File: src/rtl/writeback_regfile.sv
// rtl/writeback_regfile.sv - writeback select, 32x32 register file with write-through bypass, write counter
//
// Purpose:
//   Picks the writeback value (ALU result or memory read data) and commits it
//   to the architectural register file. Serves two combinational decode read
//   ports that bypass a same-cycle write. Exports the writeback result,
//   destination and effective enable to the forwarding unit. Keeps a wrapping
//   count of cycles with the write enable asserted.
//
// Ports:
//   clk           pipeline clock, rising-edge state updates
//   rst           asynchronous active-low reset
//   Alu_out_WB    ALU result from MEM/WB
//   DM_RD_out_WB  data-memory read data from MEM/WB
//   ResultSrc_WB  0 = ALU result, 1 = memory read data
//   RF_WE_WB      register-file write enable
//   RD_WB         destination register index
//   A1, A2        decode read addresses
//   RD1, RD2      decode read data (combinational)
//   Result_W      selected writeback value (combinational)
//   RD_W          destination index to forwarding unit
//   RF_WE_W       effective write enable (x0 writes suppressed)
//   wr_count      cycles with RF_WE_WB = 1 since reset, wrapping

module writeback_regfile #(
  parameter  int DATA_W = 32,
  parameter  int NREG   = 32,
  localparam int AW     = $clog2(NREG)
) (
  input  logic              clk,
  input  logic              rst,
  input  logic [DATA_W-1:0] Alu_out_WB,
  input  logic [DATA_W-1:0] DM_RD_out_WB,
  input  logic              ResultSrc_WB,
  input  logic              RF_WE_WB,
  input  logic [AW-1:0]     RD_WB,
  input  logic [AW-1:0]     A1,
  input  logic [AW-1:0]     A2,
  output logic [DATA_W-1:0] RD1,
  output logic [DATA_W-1:0] RD2,
  output logic [DATA_W-1:0] Result_W,
  output logic [AW-1:0]     RD_W,
  output logic              RF_WE_W,
  output logic [31:0]       wr_count
);

  logic [DATA_W-1:0] regs_q [NREG];
  logic [DATA_W-1:0] regs_d [NREG];
  logic [31:0]       wr_count_q;
  logic [31:0]       wr_count_d;

  // Forwarding outputs are pure functions of the MEM/WB inputs.
  always_comb begin
    Result_W = ResultSrc_WB ? DM_RD_out_WB : Alu_out_WB;
    RD_W     = RD_WB;
    RF_WE_W  = RF_WE_WB && (RD_WB != '0);
  end

  // RF_WE_W already excludes x0, so entry 0 is never written.
  always_comb begin
    regs_d = regs_q;
    if (RF_WE_W) begin
      regs_d[RD_WB] = Result_W;
    end
  end

  // The counter counts every enabled cycle, including writes aimed at x0.
  always_comb begin
    wr_count_d = wr_count_q + {31'd0, RF_WE_WB};
  end

  always_ff @(posedge clk or negedge rst) begin
    if (!rst) begin
      for (int i = 0; i < NREG; i++) begin
        regs_q[i] <= '0;
      end
      wr_count_q <= '0;
    end else begin
      regs_q     <= regs_d;
      wr_count_q <= wr_count_d;
    end
  end

  // Read ports: x0 reads zero, then same-cycle bypass, then stored value.
  always_comb begin
    if (A1 == '0) begin
      RD1 = '0;
    end else if (RF_WE_W && (A1 == RD_WB)) begin
      RD1 = Result_W;
    end else begin
      RD1 = regs_q[A1];
    end

    if (A2 == '0) begin
      RD2 = '0;
    end else if (RF_WE_W && (A2 == RD_WB)) begin
      RD2 = Result_W;
    end else begin
      RD2 = regs_q[A2];
    end
  end

  assign wr_count = wr_count_q;

endmodule
File: config.mk
export PLATFORM = asap7
export DESIGN_NAME = writeback_regfile
export DESIGN_NICKNAME = d
export VERILOG_FILES = /design/src/rtl/writeback_regfile.sv
export SDC_FILE = /design/constraint.sdc
export NUM_CORES = 2
export LEC_CHECK = 0
export BUFFER_PORTS_ARGS = -buffer_cell BUFx4_ASAP7_75t_R
export CORE_MARGIN = 2
export CORE_UTILIZATION = 57
export CORNER = TC
export CTS_CLUSTER_SIZE = 30
export DETAILED_ROUTE_END_ITERATION = 16
export GPL_ROUTABILITY_DRIVEN = 0
export PLACE_DENSITY_LB_ADDON = 0.25
export SLEW_MARGIN = 15
export SYNTH_ARGS = -nofsm -noshare
export SYNTH_HDL_FRONTEND = slang
export SYNTH_SLANG_ARGS = --single-unit
File: constraint.sdc
# times in ps, capacitances in fF
create_clock -name clk -period 405 [get_ports clk]
set_clock_uncertainty 15 [all_clocks]
set_input_delay 60.75 -clock clk [delete_from_list [all_inputs] [get_ports clk]]
set_output_delay 60.75 -clock clk [all_outputs]
set_load 10 [all_outputs]
Yosys cells after proc, flatten, opt, wreduce, memory -nomap -nowiden

Cells that the tools add are included.

Magnitude comparators: 4
Shift-type cells: 0
Bitwise operators: 3
Reduce and logical (&&, ||, !) cells: 7
Mux-type cells: 14
Add/sub/neg operators: 1
$mul: 0
Equality and inequality tests: 2
Div/mod/pow operators: 0

Operators by type and width:

| kind                                                                  | number |
|---|---|
| 1024-bit bitwise mux                                                  | 1 |
| 32-bit binary-select mux with 5-bit select                            | 2 |
| 32-bit two-way mux                                                    | 10 |
| 32-bit demux with 5-bit select                                        | 1 |
| 32-bit by 1-bit adder with 32-bit output                              | 1 |
| 6-bit >= comparator (second input constant)                           | 3 |
| 5-bit inverter with 6-bit output                                      | 3 |
| 5-bit equality test                                                   | 2 |
| 5-bit logical NOT                                                     | 2 |
| 6-bit by 1-bit < comparator with 1-bit output (second input constant) | 1 |
| 5-bit nonzero test                                                    | 1 |
| 1-bit logical AND                                                     | 4 |

Output and inout bits: 134
Input bits: 83
Memories: 0
Memory bits (read-only): 0
Word-level logic and storage cells: 64
RAM bits: 0
Latch bits: 0
Register bits after elaboration: 1056

Longest topological paths before layout

Depth in word-level cells: 6
Depth in mapped cells: 10

Worst setup path before layout

OpenSTA, ideal clock, no wires.

Kind: input to output
Start point: input port A2[1]
End point: output port RD2[15]
Arrival: 361.8 ps
Path slack: -32.6 ps
Buffers on the path: 5
Data required time: 329.2 ps
Cell stages on the path: 8
Cell sequence: BUFx3 -> BUFx3 -> BUFx2 -> BUFx2 -> BUFx2 -> OA211x2 -> OR4x1 -> AO32x1

Longest elaborated chain between the ends: 6
Elaborated cells between the ends (all ways): 9
Classes of those cells: eq/ne (1); mux (5); bitwise (1); reduce/logical (2)

RTL lines:

| item                                                   | RTL line | source |
|---|---|---|
| start: declaration                                     | 38       | `input logic [AW-1:0] A2,` |
| 5-bit inverter with 6-bit output (not written as such) | 99       | `RD2 = regs_q[A2];` |
| 32-bit binary-select mux with 5-bit select             | 99       |  |
| 32-bit two-way mux (not written as such) (2 in series) | 99       |  |
| 32-bit two-way mux                                     | 96       | `end else if (RF_WE_W && (A2 == RD_WB)) begin` |
| 32-bit two-way mux *                                   | 94       | `if (A2 == '0) begin` |
| end: declaration                                       | 40       | `output logic [DATA_W-1:0] RD2,` |

Every way passes the cells marked *; elsewhere a longest branch is shown, timed or not. The select of a mux whose other input is x is not followed.

Worst setup path after layout

Start point: register regs_q[640] in the netlist's numbering
End point: output port RD2[0]

Longest elaborated chain between the ends: 5

RTL lines:

| item                                                   | RTL line | source |
|---|---|---|
| start: declaration                                     | 47       | `logic [DATA_W-1:0] regs_q [NREG];` |
| start signal: assignment                               | 79       | `regs_q <= regs_d;` |
| 32-bit binary-select mux with 5-bit select             | 99       |  |
| 32-bit two-way mux (not written as such) (2 in series) | 99       |  |
| 32-bit two-way mux                                     | 96       |  |
| 32-bit two-way mux                                     | 94       |  |

No other way between the ends. The select of a mux whose other input is x is not followed.

==> flow_metrics.py <==
metrics = {
    "logic_synthesis": {
        "yosysWarnings": 1,
        "synth_largest_area_cell": "DFFASRHQNx1",
        "ys_seq_area_share_pct": 40.5,
        "synthTopCellsByArea": "DFFASRHQNx1, OA21x2, NAND2x1",
        "synth_seq_cells": 1024,
        "mappedNetlistArea_sq_um": 960,
        "syn_avg_cell_area_sq_um": 0.130,
        "synthArstFlopShare_pct": 100,
        "synth_cell_type_count": 36,
        "synthCells": 7380,
        "synth_top_area_share_pct": 40.5,
        "synth_top_cells_by_count": "NAND2x1, OA21x2, DFFASRHQNx1, AO21x1, BUFx2",
        "synth-main-ff-cell": "DFFASRHQNx1",
        "synth.most_common_cell": "NAND2x1",
    },
    "job": {
        "cap_violations": 0,
    },
    "die": {
        "coreArea_sq_mm": 0.00167,
        "std_cell_rows": 151,
        "die-area_sq_mm": 0.00203,
        "ios": 217,
        "die_width_um": 45.0,
        "dieHeight_um": 45.0,
        "initial_core_util_pct": 57.5,
    },
    "setup_path": {
        "path_cells": "NAND2x1, OA211x2, OR3x1, OA211x2, OR4x1, AO32x2, BUFx6f",
        "cp_top_family": "compound AO/OA/AOI/OAI gates",
        "critPathMaxStageDelay_ps": 69,
        "worstSetupPathType": "flip-flop to primary output",
        "cp_slowest_cell": "DFFASRHQNx1",
        "ff2ff_path_depth": 6,
        "regToRegSetupSlack_ps": 23,
        "r2r-end": "wr_count[26]",
        "cp_max_fo": 2,
        "cp_data_required_time_ps": 329,
        "critPathBufInv": 1,
        "crit_path_start_kind": "flip-flop",
        "worst_ep_arrival_time_ps": 417,
        "crit_path_frequent_cell": "OA211x2",
        "endpoint_kind": "primary output",
        "r2r-start": "wr_count[10]",
    },
    "global_route": {
        "grt_pass1_wl_um": 46300,
        "grt_start_max_net_pins": 140,
        "grt_usage_pct": 19.0,
        "grt_pass1_vias": 69638,
        "grt_overflow": 0,
    },
    "sta": {
        "finalCritPeriodShare_pct": 122,
        "drv_slew": 0,
        "period_needed_ps": 493,
        "worst_slack_ps": -87.6,
        "fmax_mhz": 2030,
        "hold_ws_ps": 1.38,
        "rsz0062_at_grt": "true",
        "hold_viol": 0,
        "setup_viol": 64,
        "relSlewSlack_pct": 19.1,
        "tightestPinTransition_ps": 259,
    },
    "layout": {
        "diodes": 0,
        "stdcell_area_sq_mm": 0.00111,
        "fillers": 8553,
        "nNetsFinal": 8899,
        "area_growth_pct": 15.6,
        "drive_gt1_share_pct": 38.3,
    },
    "run_status": {
        "violations": "setup timing",
        "status": "finished with violations",
    },
    "routing": {
        "drtIter0Drc": 3190,
        "wl_per_cell_um": 3.63,
        "ant_nets": 0,
        "drcViolationCount": 0,
        "drtPass1Iterations": 6,
        "vias": 83885,
        "wl_um": 33600,
        "avgViaCountPerCell": 9.08,
    },
    "clock_tree": {
        "clock_latency_ps": 122,
        "cts_buffer_depth": 3,
        "cts_tree": "built",
        "cts.sinks": 1024,
        "clk_pin_slew_ps": 19,
        "cts_made_buffers": 58,
        "ctsHtreeMaxLevel": 2,
        "cts_root_buf": "BUFx8",
    },
    "power": {
        "leakagePower_nw": 840,
        "power.density_mw_per_mm2": 9680,
        "ir_worst_vdd_uv": 5760,
    },
    "place": {
        "hpwl_um": 22700,
        "place_area_sq_mm": 0.00106,
        "numPortBuffers": 216,
        "place_ws_ps": -69.8,
    },
    "worst_hold_path": {
        "hold_class": "primary input to async pin",
    },
}
==> worst max path at each step <==
stage | startpoint | slack (ps) | depth (start not counted) | end
4_1_cts | regs_q[640] | -97 | 7 | RD2[0]
2_1_floorplan | A2[1] | -7 | 9 | RD2[15]
6_report | regs_q[640] | -88 | 7 | RD2[0]
3_3_place_gp | A2[2] | -70 | 9 | RD2[16]
3_5_place_dp | A2[2] | -70 | 9 | RD2[16]
5_1_grt | regs_q[640] | -99 | 7 | RD2[0]
==> report_power, final <==
| group | leakage, nW | switching [mW] | internal, mW |
|---|---|---|---|
| clock | 37.8 | 1.16 | 1.20 |
| combinational | 611 | 1.92 | 2.22 |
| sequential | 191 | 0.568 | 3.66 |
| total | 840 | 3.65 | 7.09 |
==> logic make-up (layout without fill, tap and decap cells) <==
family,count (synthesis),after routing,share of synthesized area [%]
and+or+nand+nor,1869,1869,17.3
buffers and inverters,1455,1914,8.94
other,1,1024,0.00456
AOI/OAI and AO/OA,2991,2991,32.7
DFF,1024,1024,40.5
xor gates and xnor gates,40,40,0.672
==> final cells by class <==
type | count | area (sq um) | share of cell area, %
multi-input cells | 4900 | 486 | 43.8
flip-flops and latches | 1024 | 388 | 35.0
repair buffers | 1110 | 122 | 11.0
tie cells | 1024 | 44.8 | 4.04
inverters | 698 | 30.7 | 2.76
clock buffers | 85 | 22.6 | 2.04
well taps | 378 | 11.0 | 0.994
clock inverters | 21 | 3.46 | 0.312
==> tightest hold or removal path, stage by stage <==
cell	delay, ps
BUFx2	13
BUFx2	15
BUFx2	17
BUFx12	23
BUFx10	34
==> layout by cell type (no fill, tap or decap), types with 106 or more instances in the layout <==
cell	instances
BUFx6f	305
NAND2x1	1277
DFFASRHQNx1	1024
AO221x1	106
NOR2x1	135
OA211x2	684
INVx1	692
OA21x2	1157
AND2x2	166
TIEHIx1	1024
BUFx3	614
BUFx4	148
AO21x1	834
==> stage by stage <==
step | TNS (ps) | instances | total power [mW] | utilization, %
after floorplan | -144 | 8403 | 7.38 | -
after detailed placement | -3650 | 8899 | 8.10 | 63.4
after CTS | -4788 | 9186 | 10.6 | 66.1
after global routing | -5068 | 9240 | 10.9 | 66.5
after global placement | -3672 | 8899 | 8.04 | 63.4
final | -4423 | 9240 | 10.7 | 66.5
==> per-layer routing <==
metal  track usage [%]  routed length, um
M2                40.5               8410
M3                38.4              16000
M4                9.65               7600
M5                5.00               1500
M6               0.182                 84
M7               0.137                 28
==> state kept, by name, indices dropped and copies added, names as in the netlist <==
name	flops
regs_q	992
wr_count	32
==> timing repair <==
action / in CTS / in global routing
pin swaps: 165 / 63
setup endpoints to repair: 64 / 64
endpoints found under the hold margin: 728 / 0
gates resized for setup: 130 / 8
gates cloned: 0 / 1
hold buffers: 8 / 0
setup buffers: 173 / 50
(Power assumes the default switching activity.)
